--- src/rtl/four_bit_add.sv ---
// -----------------------------------------------------------------------------
// four_bit_add
//   Registered 4-bit ripple-carry adder, {cout,sum} = a + b + cin, with a
//   LATENCY-deep pipeline (1 or 2 register stages, one result per cycle, no
//   backpressure). Outputs hold their last value when no result is produced.
//
//   Optional feature macro: FOUR_BIT_ADD_OVF_EN
//     defined   -> ovf = two's-complement overflow of the sampled operands
//     undefined -> ovf tied to 0, overflow logic omitted (port kept)
//
//   Parameters
//     LATENCY   : 1 or 2 register stages from input to output
//   Ports
//     clk       : clock, rising edge
//     rst_n     : asynchronous active-low reset, clears every stage
//     a, b      : 4-bit unsigned addends
//     cin       : carry-in
//     in_valid  : qualifies a/b/cin this cycle
//     sum       : registered result bits [3:0]
//     cout      : registered carry-out (bit 4)
//     out_valid : one-cycle pulse per accepted input, aligned with sum/cout
//     ovf       : registered signed overflow flag
// -----------------------------------------------------------------------------

// One bit slice of the ripple chain.
module four_bit_add_fa (
  input  logic i_x,
  input  logic i_y,
  input  logic i_c,
  output logic o_s,
  output logic o_co
);
  assign o_s  = i_x ^ i_y ^ i_c;
  assign o_co = (i_x & i_y) | (i_c & (i_x ^ i_y));
endmodule

module four_bit_add #(
  parameter int LATENCY = 1
) (
  input  logic       clk,
  input  logic       rst_n,
  input  logic [3:0] a,
  input  logic [3:0] b,
  input  logic       cin,
  input  logic       in_valid,
  output logic [3:0] sum,
  output logic       cout,
  output logic       out_valid,
  output logic       ovf
);

  // Bit-slice operands/carries. Slices 1:0 always work on the live inputs;
  // slices 3:2 work on either live or stage-1 registered operands.
  logic [3:0] w_x, w_y, w_ci, w_s, w_co;

  // Values presented to the output register and its load enable.
  logic [3:0] w_sum_nxt;
  logic       w_ld;

  assign w_x[1:0] = a[1:0];
  assign w_y[1:0] = b[1:0];
  assign w_ci[0]  = cin;
  assign w_ci[1]  = w_co[0];
  assign w_ci[3]  = w_co[2];

  genvar gi;
  generate
    for (gi = 0; gi < 4; gi++) begin : g_fa
      four_bit_add_fa u_fa (
        .i_x  (w_x[gi]),
        .i_y  (w_y[gi]),
        .i_c  (w_ci[gi]),
        .o_s  (w_s[gi]),
        .o_co (w_co[gi])
      );
    end

    if (LATENCY == 1) begin : g_lat1
      // Whole chain evaluated in the input cycle.
      assign w_x[3:2]  = a[3:2];
      assign w_y[3:2]  = b[3:2];
      assign w_ci[2]   = w_co[1];
      assign w_sum_nxt = w_s;
      assign w_ld      = in_valid;
    end else begin : g_lat2
      // Stage 1 captures the low half result, the carry out of bit 1 and the
      // upper operand bits; stage 2 (output register) finishes bits 3:2.
      logic [1:0] r_s1_lo;
      logic       r_s1_c2;
      logic [1:0] r_s1_a_hi, r_s1_b_hi;
      logic       r_s1_vld;

      always_ff @(posedge clk or negedge rst_n) begin
        if (!rst_n) begin
          r_s1_lo   <= 2'b0;
          r_s1_c2   <= 1'b0;
          r_s1_a_hi <= 2'b0;
          r_s1_b_hi <= 2'b0;
          r_s1_vld  <= 1'b0;
        end else begin
          r_s1_vld <= in_valid;
          if (in_valid) begin
            r_s1_lo   <= w_s[1:0];
            r_s1_c2   <= w_co[1];
            r_s1_a_hi <= a[3:2];
            r_s1_b_hi <= b[3:2];
          end
        end
      end

      assign w_x[3:2]  = r_s1_a_hi;
      assign w_y[3:2]  = r_s1_b_hi;
      assign w_ci[2]   = r_s1_c2;
      assign w_sum_nxt = {w_s[3:2], r_s1_lo};
      assign w_ld      = r_s1_vld;
    end
  endgenerate

  // Output stage: values only move when a result arrives, so they hold
  // across idle cycles; out_valid is a plain copy of the load enable.
  logic [3:0] r_sum;
  logic       r_cout;
  logic       r_vld;

  always_ff @(posedge clk or negedge rst_n) begin
    if (!rst_n) begin
      r_sum  <= 4'b0;
      r_cout <= 1'b0;
      r_vld  <= 1'b0;
    end else begin
      r_vld <= w_ld;
      if (w_ld) begin
        r_sum  <= w_sum_nxt;
        r_cout <= w_co[3];
      end
    end
  end

  assign sum       = r_sum;
  assign cout      = r_cout;
  assign out_valid = r_vld;

`ifdef FOUR_BIT_ADD_OVF_EN
  // Overflow: operands agree in sign but the result sign differs. w_x[3] /
  // w_y[3] are the sign bits of the same operands that produced w_s[3].
  logic w_ovf_nxt;
  logic r_ovf;

  assign w_ovf_nxt = (w_x[3] == w_y[3]) && (w_s[3] != w_x[3]);

  always_ff @(posedge clk or negedge rst_n) begin
    if (!rst_n)    r_ovf <= 1'b0;
    else if (w_ld) r_ovf <= w_ovf_nxt;
  end

  assign ovf = r_ovf;
`else
  assign ovf = 1'b0;
`endif

endmodule

--- config.mk ---
export PLATFORM = ihp-sg13g2
export DESIGN_NAME = four_bit_add
export DESIGN_NICKNAME = d
export VERILOG_FILES = /design/src/rtl/four_bit_add.sv
export SDC_FILE = /design/constraint.sdc
export NUM_CORES = 1
export LEC_CHECK = 0
export BUFFER_PORTS_ARGS = -buffer_cell sg13g2_buf_2
export CAP_MARGIN = 15
export CORE_AREA = 18 18 81 84
export DETAILED_ROUTE_END_ITERATION = 8
export DIE_AREA = 0 0 99 102
export GPL_TIMING_DRIVEN = 0
export PLACE_DENSITY_LB_ADDON = 0.05
export SKIP_LAST_GASP = 1
export SLEW_MARGIN = 0
export SYNTH_ARGS = -nofsm -noshare
export SYNTH_HDL_FRONTEND = slang
export SYNTH_SLANG_ARGS = --single-unit
--- constraint.sdc ---
create_clock -name clk -period 1.85 [get_ports clk]
set_input_delay 0.37 -clock clk [delete_from_list [all_inputs] [get_ports clk]]
set_output_delay 0.37 -clock clk [all_outputs]
set_load 0.05 [all_outputs]
--- ihp-sg13g2_excerpts/config.mk ---
# From ihp-sg13g2/config.mk (excerpt)
# A value set with ?= is a default, which the design's own settings replace.
export DONT_USE_CELLS += \
sg13g2_lgcp_1 \
sg13g2_sighold \
sg13g2_slgcp_1 \
sg13g2_dfrbp_2
export IO_PLACER_V ?= Metal2
export IO_PLACER_H ?= Metal3
export CORE_MARGIN ?= 17.5
export PLACE_DENSITY ?= 0.65
export MIN_ROUTING_LAYER    ?= Metal2
export MAX_ROUTING_LAYER    ?= Metal5
--- ihp-sg13g2_excerpts/tech.lef ---
# From ihp-sg13g2/lef/sg13g2_tech.lef (excerpt)
LAYER Metal1
  TYPE ROUTING ;
  DIRECTION HORIZONTAL ;
  PITCH 0.42 ;
  WIDTH 0.16 ;
END Metal1
LAYER Metal2
  TYPE ROUTING ;
  DIRECTION VERTICAL ;
  PITCH 0.48 ;
  WIDTH 0.20 ;
END Metal2
LAYER Metal3
  TYPE ROUTING ;
  DIRECTION HORIZONTAL ;
  PITCH 0.42 ;
  WIDTH 0.20 ;
END Metal3
LAYER Metal4
  TYPE ROUTING ;
  DIRECTION VERTICAL ;
  PITCH 0.48 ;
  WIDTH 0.20 ;
END Metal4
LAYER Metal5
  TYPE ROUTING ;
  DIRECTION HORIZONTAL ;
  PITCH 0.42 ;
  WIDTH 0.20 ;
END Metal5
# From ihp-sg13g2/lef/sg13g2_stdcell.lef (excerpt)
SITE CoreSite
  CLASS CORE ;
  SIZE 0.48 BY 3.78 ;
END CoreSite
--- ihp-sg13g2_excerpts/setRC.tcl ---
# From ihp-sg13g2/setRC.tcl (excerpt)
# Resistance in kohm and capacitance in pF, per um of wire. Final timing uses extracted values instead.
set_layer_rc -layer Metal2 -resistance 2.53519E-03 -capacitance 1.69121E-04
set_layer_rc -layer Metal3 -resistance 1.54329E-03 -capacitance 1.82832E-04
set_layer_rc -layer Metal4 -resistance 6.31424E-04 -capacitance 1.66454E-04
set_layer_rc -layer Metal5 -resistance 6.84051E-04 -capacitance 8.57431E-05
set_wire_rc -signal -resistance 2.07259E-03 -capacitance 1.73072E-04
set_wire_rc -clock -resistance 2.48603E-03 -capacitance 1.44812E-04
--- ihp-sg13g2_excerpts/cells.lib ---
/* Parts of the Liberty data used for synthesis and timing (excerpt, values as in the source). It
   holds, for a selection of cell families, the type with the most total area after synthesis of the
   first run. Some cells of the worst setup path after synthesis of the first run are included. Some
   of that path's arcs have their delay table, in full. Everything else is left out. */
/* ihp-sg13g2/lib/sg13g2_stdcell_typ_1p20V_25C.lib */
library (sg13g2_stdcell_typ_1p20V_25C) {
  delay_model : table_lookup;
  capacitive_load_unit (1,pf);
  leakage_power_unit : "1pW";
  time_unit : "1ns";
  voltage_unit : "1V";
  nom_temperature : 25;
  nom_voltage : 1.2;
  operating_conditions (sg13g2_stdcell_typ_1p20V_25C) {
    process : 1;
    temperature : 25;
    voltage : 1.2;
  }
  lu_table_template (TIMING_DELAY_7x7ds1) {
    variable_1 : input_net_transition;
    variable_2 : total_output_net_capacitance;
  }
  cell (sg13g2_a21oi_1) {
    area : 9.072;
    cell_leakage_power : 114.477;
    pin (Y) {
      direction : "output";
      function : "!((A1*A2)+B1)";
    }
    pin (A1) {
      direction : "input";
      capacitance : 0.00301392;
    }
    pin (A2) {
      direction : "input";
      capacitance : 0.00304949;
    }
    pin (B1) {
      direction : "input";
      capacitance : 0.00287829;
    }
  }
  cell (sg13g2_dfrbpq_1) {
    area : 48.9888;
    cell_leakage_power : 510.516;
    pin (Q) {
      direction : "output";
      function : "IQ";
    }
    pin (CLK) {
      direction : "input";
      capacitance : 0.00276968;
    }
    pin (D) {
      direction : "input";
      capacitance : 0.00141962;
    }
    pin (RESET_B) {
      direction : "input";
      capacitance : 0.00508666;
    }
    ff (IQ,IQN) {
      clear : "RESET_B'";
      clocked_on : "CLK";
      next_state : "D";
    }
  }
  cell (sg13g2_mux2_1) {
    area : 18.144;
    cell_leakage_power : 246.339;
    pin (X) {
      direction : "output";
      function : "(!S*A0)+(S*A1)";
    }
    pin (A0) {
      direction : "input";
      capacitance : 0.00278055;
    }
    pin (A1) {
      direction : "input";
      capacitance : 0.00288461;
    }
    pin (S) {
      direction : "input";
      capacitance : 0.00505031;
    }
  }
  cell (sg13g2_nand3_1) {
    area : 9.072;
    pin (Y) {
      direction : "output";
      function : "!(A*B*C)";
      timing () {
        related_pin : "A";
        timing_sense : negative_unate;
        timing_type : combinational;
        cell_rise (TIMING_DELAY_7x7ds1) {
          index_1 ("0.0186, 0.0966, 0.174, 0.3294, 0.6408, 1.263, 2.5074");
          index_2 ("0.001, 0.0234, 0.039, 0.0648, 0.108, 0.18, 0.3");
          values ( \
            "0.0256186, 0.0893872, 0.132626, 0.204086, 0.323584, 0.523091, 0.854981", \
            "0.0492942, 0.132368, 0.176997, 0.248766, 0.368561, 0.568178, 0.900278", \
            "0.0610425, 0.166523, 0.216295, 0.290763, 0.410918, 0.610094, 0.942383", \
            "0.0764684, 0.219743, 0.282208, 0.3685, 0.496372, 0.6983, 1.03041", \
            "0.093772, 0.296743, 0.380926, 0.493789, 0.64748, 0.868578, 1.20932", \
            "0.109851, 0.394886, 0.516224, 0.669968, 0.874703, 1.14801, 1.53438", \
            "0.116703, 0.512206, 0.685813, 0.909425, 1.19502, 1.56868, 2.06045" \
          );
        }
      }
    }
    pin (A) {
      direction : "input";
      capacitance : 0.00287977;
    }
    pin (B) {
      direction : "input";
      capacitance : 0.00300949;
    }
    pin (C) {
      direction : "input";
      capacitance : 0.00297917;
    }
  }
  cell (sg13g2_o21ai_1) {
    area : 9.072;
    cell_leakage_power : 126.64;
    pin (Y) {
      direction : "output";
      function : "!((A1+A2)*B1)";
      timing () {
        related_pin : "A1";
        timing_sense : negative_unate;
        timing_type : combinational;
        cell_rise (TIMING_DELAY_7x7ds1) {
          index_1 ("0.0186, 0.0966, 0.174, 0.3294, 0.6408, 1.263, 2.5074");
          index_2 ("0.001, 0.0234, 0.039, 0.0648, 0.108, 0.18, 0.3");
          values ( \
            "0.0668415, 0.223627, 0.330984, 0.508018, 0.804765, 1.29807, 2.12143", \
            "0.0953483, 0.256032, 0.363672, 0.540956, 0.837477, 1.33134, 2.15476", \
            "0.113884, 0.283765, 0.391799, 0.569293, 0.86581, 1.36012, 2.18272", \
            "0.14018, 0.334521, 0.447091, 0.626565, 0.923634, 1.41808, 2.24234", \
            "0.177062, 0.419033, 0.545726, 0.737104, 1.04045, 1.5361, 2.35958", \
            "0.230108, 0.545586, 0.69841, 0.92049, 1.25197, 1.76604, 2.59242", \
            "0.311662, 0.729801, 0.929623, 1.20332, 1.59581, 2.17108, 3.04503" \
          );
        }
      }
    }
    pin (A1) {
      direction : "input";
      capacitance : 0.00337155;
    }
    pin (A2) {
      direction : "input";
      capacitance : 0.0033406;
    }
    pin (B1) {
      direction : "input";
      capacitance : 0.00320963;
    }
  }
  cell (sg13g2_or4_1) {
    area : 14.5152;
    pin (X) {
      direction : "output";
      function : "(A+B+C+D)";
      timing () {
        related_pin : "B";
        timing_sense : positive_unate;
        timing_type : combinational;
        cell_fall (TIMING_DELAY_7x7ds1) {
          index_1 ("0.0186, 0.0966, 0.174, 0.3294, 0.6408, 1.263, 2.5074");
          index_2 ("0.001, 0.0234, 0.039, 0.0648, 0.108, 0.18, 0.3");
          values ( \
            "0.181325, 0.268258, 0.309495, 0.371542, 0.469797, 0.630878, 0.897487", \
            "0.207851, 0.294941, 0.336359, 0.39829, 0.496781, 0.65741, 0.924235", \
            "0.227657, 0.315357, 0.35701, 0.419156, 0.517663, 0.678368, 0.945088", \
            "0.258387, 0.349032, 0.391333, 0.45422, 0.553224, 0.714335, 0.981001", \
            "0.302247, 0.398725, 0.442148, 0.507058, 0.606433, 0.768389, 1.03559", \
            "0.357029, 0.466293, 0.512459, 0.57855, 0.680087, 0.842298, 1.10993", \
            "0.432133, 0.563084, 0.615348, 0.686853, 0.790873, 0.955316, 1.22272" \
          );
        }
      }
    }
    pin (A) {
      direction : "input";
      capacitance : 0.00258785;
    }
    pin (B) {
      direction : "input";
      capacitance : 0.00249715;
    }
    pin (C) {
      direction : "input";
      capacitance : 0.00246439;
    }
    pin (D) {
      direction : "input";
      capacitance : 0.00238229;
    }
  }
  cell (sg13g2_xnor2_1) {
    area : 14.5152;
    cell_leakage_power : 194.767;
    pin (Y) {
      direction : "output";
      function : "!(A^B)";
    }
    pin (A) {
      direction : "input";
      capacitance : 0.00562179;
    }
    pin (B) {
      direction : "input";
      capacitance : 0.00508831;
    }
  }
}
The excerpt's cells in the synthesized netlist of the first run
instances and area
  cell type        number  area of all instances (um2)
  dfrbpq_1         6       293.9
  xnor2_1          6       87.1
  mux2_1           3       54.4
  a21oi_1          5       45.4
  o21ai_1          5       45.4
  or4_1            1       14.5
  nand3_1          1       9.1
  other types (9)  15      128.7
  all cells        42      678.5

Cell delays on the worst setup path before layout of the first run
No wires, ideal clock.

start of the path
  kind = input to register
  input arrival = 0.3700 ns

arcs
  cell type  pins   edges       slew at the input (ns)  load capacitance (pF)  cell delay (ns)  arrival at the output (ns)
  o21ai_1    A1->Y  fall->rise  0.0000                  0.0119                 0.1358           0.5058
  a21oi_1    A1->Y  rise->fall  0.1508                  0.0086                 0.1226           0.6284
  or4_1      B->X   fall->fall  0.0903                  0.0028                 0.2129           0.8413
  nand3_1    A->Y   fall->rise  0.0417                  0.0014                 0.0339           0.8752

end of the path
  data arrival time = 0.8752 ns
  required time = 1.7292 ns
  path slack = 0.8540 ns

==> impl_results.md, run 1 <==
* H-tree depth at 1
* Slew margin rel. at 92.4%
* Cell Area, Synth at 679 sq um
* Initial core utilization at 16.9%
* DRC at 0
* Core area at 4010 sq um
* Routed len/inst at 23.7 um
* Final min period at 1020 ps
* Netlist cell types at 16
* Logic gate share of total power at about 28%
* Critical path arrival at 1040 ps
* Post-CTS sizing at 0
* Crit-path max FO at 4
* Period utilisation layout at around 55%
* GRT Util Overall at 2.21%
* Global route overflow at 0
* Vias in the first global route at around 350
* Final Max Slew Viols at 0
* Post-route setup slack at ~830 ps
* Sink Count at 6
* Syn_nets at 54
* Leakage at 198 nW
* Hpwl dp at between 1 and 1.5 mm
* Total Routed Length at 1.47 mm
* Int Power at 270 uW
* Pre-CTS setup slack at 667 ps
* Tapcells at 0
* NumNets Final at 76
* Largest net degree at the start of global routing at 8
* FF+latch count, synth at 6
* Outcome: complete, no violations
* Fraction of layout cells with a size suffix above 1 at roughly a third
* Worst-Skew Late Latency at 140 ps
* First-pass GRT wire length at 2.25 mm
* CTS Buffer Depth at 2
* Largest family of logic cells by synthesized area: compound AO/OA/AOI/OAI gates
* Mux cell area share after synthesis at 8.02%
* Post-route ant nets at 0
* Initial antenna violation count at 0
* Crit Path Category: in -> reg
* Max-fanout violation count at 0
* Routability cong. at 0.472
* Fmax at around 1000 MHz
* Post-synthesis compound-gate area fraction at 18.2%
* P_sw at 101 uW
* Flop pwr share at 55.7%
* XOR/XNOR Fraction of Synth Area at 15.0%
* Max-Cap Viols at 0
* Non-filler instance count after layout at just over 60
* Unrepaired setup endpoints after global routing: false
* Rows at 17
* PortBufs at 17
* Placed cells at 59
* Clock Tree Root: buf_2
* Io pins at 19
* Leading cell type in the layout, fill and taps excluded: buf_2
* Most frequent cells in the layout: buf_2, xnor2_1, dfrbpq_1
* Yosys top cell area share at a little over two fifths
* Die X at 99 um
* Fin Setup TNS at 0 ps
* R2R depth at 2
* Register area share after synthesis at 43.3%
* Routed vias/inst at between 5 and 6
* Yosys warns at 1
* Crit. End Element: flop
* Cells after Synth at 42
* Antenna Cells at 0
* Post-synth top area cell: dfrbpq_1
* Setup violations, final at 0
* Clock network fraction of design power at 15.9%
* PD cells at around 430 nW/um^2
* TritonCTS Buffers at 3
* WHS Path Cells at 2
* First-pass detailed-route iteration total at 2
* Die area at 10100 sq um
* Switch share at 27.1%
* Cells taking the most area after synthesis: dfrbpq_1, xnor2_1, mux2_1
* Synthesis-to-finish area growth at 26.7%
* Data required time of the critical path at between 1500 and 2000 ps
* Via Count at between 300 and 400
* Final Skew at 0 ps
* Worst VDD drop at 0.840 mV
* Post-synthesis simple-gate area fraction at 12.6%
* Avg Cell Area, Syn at 16.2 sq um
* Post CTS Setup Buffer Count at 0
* Final Hold Viols at 0
* Slew @ Worst Pin at 191 ps
* Setup crit start kind: input port
* Die height at 102 um
* Worst-path clk slew at 40 ps
* First DRT Iteration DRCs at 16
* CTS tree: done
* Hold Buf Count CTS at 0
* Worst hold path class: reg -> reg
==> power by group through the flow <==
stage | sequential [mW] | clock [mW] | combinational [mW]
2_1_floorplan | 0.244 | 0 | 0.0330
3_3_place_gp | 0.209 | 0 | 0.108
3_5_place_dp | 0.209 | 0 | 0.108
4_1_cts | 0.208 | 0.0617 | 0.107
5_1_grt | 0.209 | 0.0696 | 0.116
6_report | 0.207 | 0.0591 | 0.105
==> logic make-up (layout without fill, tap and decap cells) <==
| group | after synthesis | in the layout |
|---|---|---|
| DFF | 6 | 6 |
| muxes | 3 | 3 |
| and+or+nand+nor | 10 | 10 |
| buffers and inverters | 2 | 22 |
| other | 1 | 1 |
| xor gates and xnor gates | 7 | 7 |
| AOI/OAI and AO/OA | 13 | 13 |
==> path summary, 6_finish.rpt <==
check                                   start                  to  slack, ps
max                                      a[0]  sum[3]$_DFFE_PN0P_        830
min reg2reg                  cout$_DFFE_PN0P_    cout$_DFFE_PN0P_        300
max reg2reg                sum[3]$_DFFE_PN0P_  sum[3]$_DFFE_PN0P_       1380
max in group asynchronous               rst_n  sum[0]$_DFFE_PN0P_       1370
min                          cout$_DFFE_PN0P_    cout$_DFFE_PN0P_        300
min in group asynchronous               rst_n  sum[2]$_DFFE_PN0P_        460
==> cells in the mapped netlist (all sizes together) <==
cell,count
mux2,3
nand3,1
or4,1
tielo,1
nor3,1
nor2b,1
dfrbpq,6
buf,1
nor2,2
o21ai,5
xnor2,6
inv,1
nand2,4
a22oi,3
xor2,1
a21oi,5
==> worst max-delay path, cell delays in order <==
cell	delay (ps)
buf_2	70
o21ai_1	180
a21oi_1	160
or4_1	220
nand3_1	40
==> registers in the layout (all words and copies together) (netlist names) <==
| signal | cells |
|---|---|
| sum | 4 |
| cout | 1 |
| out_valid | 1 |
==> area by class of cell <==
cell class,instances,area [sq um]
buffer,1,7.26
tie,1,7.26
timing repair buffer,17,154
fill,295,3150
clock buffer,3,27.2
sequential,6,294
multi-input combinational,33,365
inverter,1,5.44
==> metrics by stage <==
stage               hold WS [ps]  power (mW)  instance area [sq um]  util, %
floorplan                    402       0.277                    679        -
global placement             305       0.317                    833     20.8
detailed placement           301       0.317                    833     20.8
CTS                          312       0.377                    860     21.4
global route                 336       0.394                    860     21.4
finish                       304       0.371                    860     21.4
==> routing by layer <==
| metal | up-vias | wire, um | part of all wire, % | GRT usage (%) |
|---|---|---|---|---|
| Metal1 | 192 | - | - | - |
| Metal2 | 129 | 931 | 63 | 6.16 |
| Metal3 | 0 | 539 | 37 | 3.01 |
| Metal4 | 0 | 0 | 0 | 0 |
| Metal5 | - | 0 | 0 | 0 |
Power figures use the tool's default switching activity.
==> run 2, diff against run 1 <==
clock period = 0.9 ns   (was 1.85 ns; I/O delays follow)
==> impl_results.md, run 2 (same netlist as run 1, synthesis figures left out) <==
* Filler Cell Count at 293 (-0.68%)
* Post-route cell area at 875 sq um (+1.7%)
* Crit-path max FO at 4 (unchanged)
* Vias in the first global route at 346 (unchanged)
* Critical path arrival at 820 ps (-220 ps)
* Fraction of layout cells with a size suffix above 1 at 34.9% (+2.7 points)
* CTS Buffer Depth at 2 (unchanged)
* Int Power at 557 uW (+110%)
* Fin Setup TNS at 0 ps (unchanged)
* Io pins at 19 (unchanged)
* Core area at 4010 sq um (unchanged)
* Clock Tree Root: buf_2
* Final Hold Viols at 0 (unchanged)
* Synthesis-to-finish area growth at 28.9%
* Placed cells at 59 (unchanged)
* Worst-path clk slew at 40 ps (about the same)
* Hold Buf Count CTS at 0 (unchanged)
* GR Util Metal2 at 6.16% (unchanged)
* Non-filler instance count after layout at 63 (+1.6%)
* Worst r2r dst: sum[3]$_DFFE_PN0P_
* WHS Path Cells at 1 (-1)
* DRC at 0 (unchanged)
* Crit Path Category: in -> reg
* Hpwl dp at 1.26 mm (unchanged)
* Worst hold path class: in -> reg
* H-tree depth at 1 (unchanged)
* Routed len/inst at 23.5 um (-1.1%)
* Antenna Cells at 0 (unchanged)
* Tapcells at 0 (unchanged)
* Switch share at 27.2% (+0.097 points)
* First DRT Iteration DRCs at 11 (-5)
* Flop pwr share at 55.5% (-0.2 points)
* Setup crit start kind: input port
* Dpl cell area at 833 sq um (unchanged)
* Worst-Skew Late Latency at 140 ps (about the same)
* Max reg flops at 4 (unchanged)
* Overall Power at 766 uW (+110%)
* First-pass GRT wire length at 2.25 mm (unchanged)
* Clock network fraction of design power at 15.8% (about the same)
* Hold path endpoint: out_valid$_DFF_PN0_
* Final Max Slew Viols at 0 (unchanged)
* Die X at 99 um (unchanged)
* Crit. End Element: flop
* TritonCTS Buffers at 3 (unchanged)
* P_sw at 209 uW (+110%)
* Worst VDD drop at 1.73 mV (+110%)
* Via Count at 326 (+1.6%)
* Post-route ant nets at 0 (unchanged)
* Global route overflow at 0 (unchanged)
* Die height at 102 um (unchanged)
* Sink Count at 6 (unchanged)
* Max-Cap Viols at 0 (unchanged)
* GRT Util Overall at 2.21% (unchanged)
* Hold wc startpoint: in_valid
* Initial antenna violation count at 0 (unchanged)
* Data required time of the critical path at 920 ps (-950 ps)
* Final min period at 792 ps
* CTS tree: done
* Final Skew at 0 ps (unchanged)
* PortBufs at 17 (unchanged)
* R2r startpoint: sum[3]$_DFFE_PN0P_
* Period utilisation layout at approximately nine tenths
* R2R depth at 2 (unchanged)
* Grt Metal4 use at 0% (unchanged)
* Total Routed Length at 1.48 mm (+0.54%)
* Routed vias/inst at 5.17 (about the same)
* Initial core utilization at 16.9% (unchanged)
* Unrepaired setup endpoints after global routing: false
* Most frequent cells in the layout: buf_2, xnor2_1, dfrbpq_1
* Die area at 10100 sq um (unchanged)
* Leakage at 198 nW (-0.25%)
* Setup violations, final at 0 (unchanged)
* Largest net degree at the start of global routing at 8 (unchanged)
* Outcome: complete, no violations
* NumNets Final at 77 (+1.3%)
* Fmax at approximately 1300 MHz
* PD cells at 876 nW/um^2 (+100%)
* Metal3 Usage GRT at 3.01% (unchanged)
* R2R setup slack at 430 ps (-950 ps)
* Max-fanout violation count at 0 (unchanged)
* Final core occ at 21.8% (+0.36 points)
* First-pass detailed-route iteration total at 2 (unchanged)
* Routability cong. at 0.472 (unchanged)
* GRT busiest layer: Metal2
* Slew margin rel. at 94.7% (+2.3 points)
* Logic gate share of total power at 28.7% (+0.3 points)
* Slew @ Worst Pin at 134 ps (-56.7 ps)
* Rows at 17 (unchanged)
* Leading cell type in the layout, fill and taps excluded: buf_2
-- run 2: worst max path at each step --
stage	startpoint	end	slack (ps)	cells past startpoint
finish	b[0]	sum[3]$_DFFE_PN0P_	110	6
detailed placement	a[0]	sum[3]$_DFFE_PN0P_	-90	5
floorplan	a[0]	sum[3]$_DFFE_PN0P_	90	4
global route	b[0]	cout$_DFFE_PN0P_	60	6
CTS	a[0]	sum[3]$_DFFE_PN0P_	60	5
global placement	a[0]	sum[3]$_DFFE_PN0P_	-100	5
-- run 2: what timing repair did --
action | 4_1_cts | 5_1_grt
resized for setup | 0 | 1
endpoints found under the setup margin | 0 | 2
setup buffers | 0 | 1
hold endpoints to repair | 0 | 0
-- run 2: per-stage QoR --
stage / setup WS (ps) / hold slack, ps
after floorplan: 94.0 / 212
after global placement: -95.0 / 305
after detailed placement: -93.3 / 301
after CTS: 64.9 / 186
after global routing: 56.1 / 178
final: 108 / 191
-- run 2: layout make-up --
cell class | instances | area, sq um | area share (%)
Sequential cell | 6 | 294 | 33.6
Inverter | 1 | 5.44 | 0.622
Buffer | 1 | 7.26 | 0.830
Tie cell | 1 | 7.26 | 0.830
Multi-Input combinational cell | 33 | 370 | 42.3
Timing Repair Buffer | 18 | 163 | 18.7
Clock buffer | 3 | 27.2 | 3.11
-- run 2: metal layers --
metal   routed length (um)  vias up
Metal1                   -      193
Metal2                 928      133
Metal3                 549        0
Metal4                   0        0
Metal5                   0        -
-- run 2: critical path, stage by stage --
cell	delay [ps]
buf_2	80
o21ai_1	90
buf_2	110
a21oi_1	100
or4_1	220
nand3_1	40
-- run 2: power by group through the flow --
stage               registers (mW)  logic, mW  clock network, mW
global placement             0.430      0.222                  0
CTS                          0.427      0.221              0.127
floorplan                    0.501     0.0679                  0
detailed placement           0.430      0.221                  0
global route                 0.430      0.241              0.143
finish                       0.425      0.220              0.121
==> run 3, diff against run 2 <==
BUFFER_PORTS_ARGS = -buffer_cell sg13g2_buf_4   (was -buffer_cell sg13g2_buf_2)
==> impl_results.md, run 3 (same netlist as run 1, synthesis figures left out) <==
* Outcome: complete, no violations
* Worst hold path class: in -> reg
* Via Count at 329 (+0.92%)
* TritonCTS Buffers at 3 (unchanged)
* Fmax at 1300 MHz (+2.7%)
* Setup crit start kind: input port
* Slew margin rel. at 94.8% (+0.17 points)
* Post-route setup slack at 128 ps (+20.5 ps)
* Final Skew at 0 ps (unchanged)
* Final Max Slew Viols at 0 (unchanged)
* Rows at 17 (unchanged)
* Crit-path max FO at 4 (unchanged)
* Antenna Cells at 0 (unchanged)
* Global route overflow at 0 (unchanged)
* First DRT Iteration DRCs at 9 (-2)
* Largest net degree at the start of global routing at 8 (unchanged)
* H-tree depth at 1 (unchanged)
* Hpwl dp at 1.27 mm (+0.31%)
* Core area at 4010 sq um (unchanged)
* Max reg flops at 4 (unchanged)
* Hold Buf Count CTS at 0 (unchanged)
* Slowest library cell on the worst path: or4_1
* Io pins at 19 (unchanged)
* PortBufs at 17 (unchanged)
* CP max stage delay at 220 ps (about the same)
* Leading cell type in the layout, fill and taps excluded: buf_4
* Final core occ at 24.3% (+2.5 points)
* Critical path arrival at 800 ps (-20 ps)
* Die X at 99 um (unchanged)
* Final Hold Viols at 0 (unchanged)
* CP cell instances: buf_4 -> o21ai_1 -> buf_2 -> a21oi_1 -> or4_1 -> nand3_1
* Pre-CTS setup slack at -70.4 ps (+22.8 ps)
* First-pass GRT wire length at 2.37 mm (+5.1%)
* Crit Path Category: in -> reg
* Post-route ant nets at 0 (unchanged)
* GRT Util Overall at 2.30% (+0.094 points)
* Filler Cell Count at 293 (unchanged)
* Routed len/inst at 24.2 um (+3.2%)
* Crit. End Element: flop
* Data required time of the critical path at 930 ps (about the same)
* Worst-Skew Late Latency at 140 ps (about the same)
* Max-fanout violation count at 0 (unchanged)
* CTS Buffer Depth at 2 (unchanged)
* Max-Cap Viols at 0 (unchanged)
* Sink Count at 6 (unchanged)
* Slew @ Worst Pin at 130 ps (-4.17 ps)
* Worst VDD drop at 2.36 mV (+37%)
* NumNets Final at 78 (+1.3%)
* Most frequent cells in the layout: buf_4, xnor2_1, dfrbpq_1
* Leakage at 193 nW (-2.2%)
* Routability cong. at 0.473 (+0.21%)
* Setup violations, final at 0 (unchanged)
* Initial core utilization at 16.9% (unchanged)
* Worst-path clk slew at 40 ps (about the same)
* Vias in the first global route at 360 (+4.0%)
* Fraction of layout cells with a size suffix above 1 at 34.4% (-0.55 points)
* Synthesis-to-finish area growth at 43.6%
* First-pass detailed-route iteration total at 2 (unchanged)
* Total Routed Length at 1.55 mm (+4.8%)
* Period utilisation layout at 85.8% (-2.3 points)
* Clock Tree Root: buf_2
* DRC at 0 (unchanged)
* Routed vias/inst at 5.14 (-0.66%)
* Tapcells at 0 (unchanged)
* Die area at 10100 sq um (unchanged)
* CTS tree: done
* Final min period at 772 ps (-20.5 ps)
* Die height at 102 um (unchanged)
* Initial antenna violation count at 0 (unchanged)
* Unrepaired setup endpoints after global routing: false
* PD cells at 821 nW/um^2 (-6.3%)
run 3: changes by cell type in the layout (fill, tap and decap cells not counted), sizes merged:
| cell | change |
|---|---|
| buf | +1 |
run 3: metrics by stage:
step	TNS (ps)	area, sq um	power (mW)	std cells	hold slack [ps]
floorplan	0	679	0.569	42	212
global placement	-179	925	0.685	59	308
detailed placement	-147	925	0.683	59	307
CTS	0	953	0.809	62	154
global route	0	974	0.841	64	151
finish	0	974	0.800	64	159
run 3: path summary, 6_finish.rpt:
check	cells past startpoint	slack [ps]	from	endpoint
setup / recovery	6	130	b[0]	sum[3]$_DFFE_PN0P_
hold / removal	1	160	in_valid	out_valid$_DFF_PN0_
setup reg to reg	2	430	sum[3]$_DFFE_PN0P_	sum[3]$_DFFE_PN0P_
hold reg to reg	2	310	cout$_DFFE_PN0P_	cout$_DFFE_PN0P_
max in group asynchronous	1	640	rst_n	sum[1]$_DFFE_PN0P_
min in group asynchronous	1	240	rst_n	sum[2]$_DFFE_PN0P_
run 3: layout make-up:
class / instances / area [sq um] / area share (%)
buffer: 1 / 7.26 / 0.745
clock buffer: 3 / 27.2 / 2.79
inverter: 1 / 5.44 / 0.559
multi-input combinational: 33 / 370 / 38.0
sequential: 6 / 294 / 30.2
tie: 1 / 7.26 / 0.745
timing repair buffer: 19 / 263 / 27.0
run 3: worst max-delay path, delay by kind of cell:
kind                   cells  cell delay, ps
AND/OR/NAND/NOR            2             260
AO/OA/AOI/OAI              2             190
buffers and inverters      2             180
run 3: where the power goes:
| group | switching [mW] | internal, mW |
|---|---|---|
| registers | 0.0151 | 0.412 |
| logic | 0.140 | 0.110 |
| clock network | 0.0570 | 0.0653 |
| total | 0.212 | 0.587 |
run 3: routing by layer:
metal / track usage [%] / wire length (um) / up-vias
Metal1: - / - / 195
Metal2: 5.97 / 949 / 134
Metal3: 3.49 / 599 / 0
Metal4: 0 / 0 / 0
Metal5: 0 / 0 / -
run 3: timing repair:
action | CTS | global route
setup buffers | 0 | 2
resized for setup | 0 | 1
endpoints found under the setup margin | 0 | 2
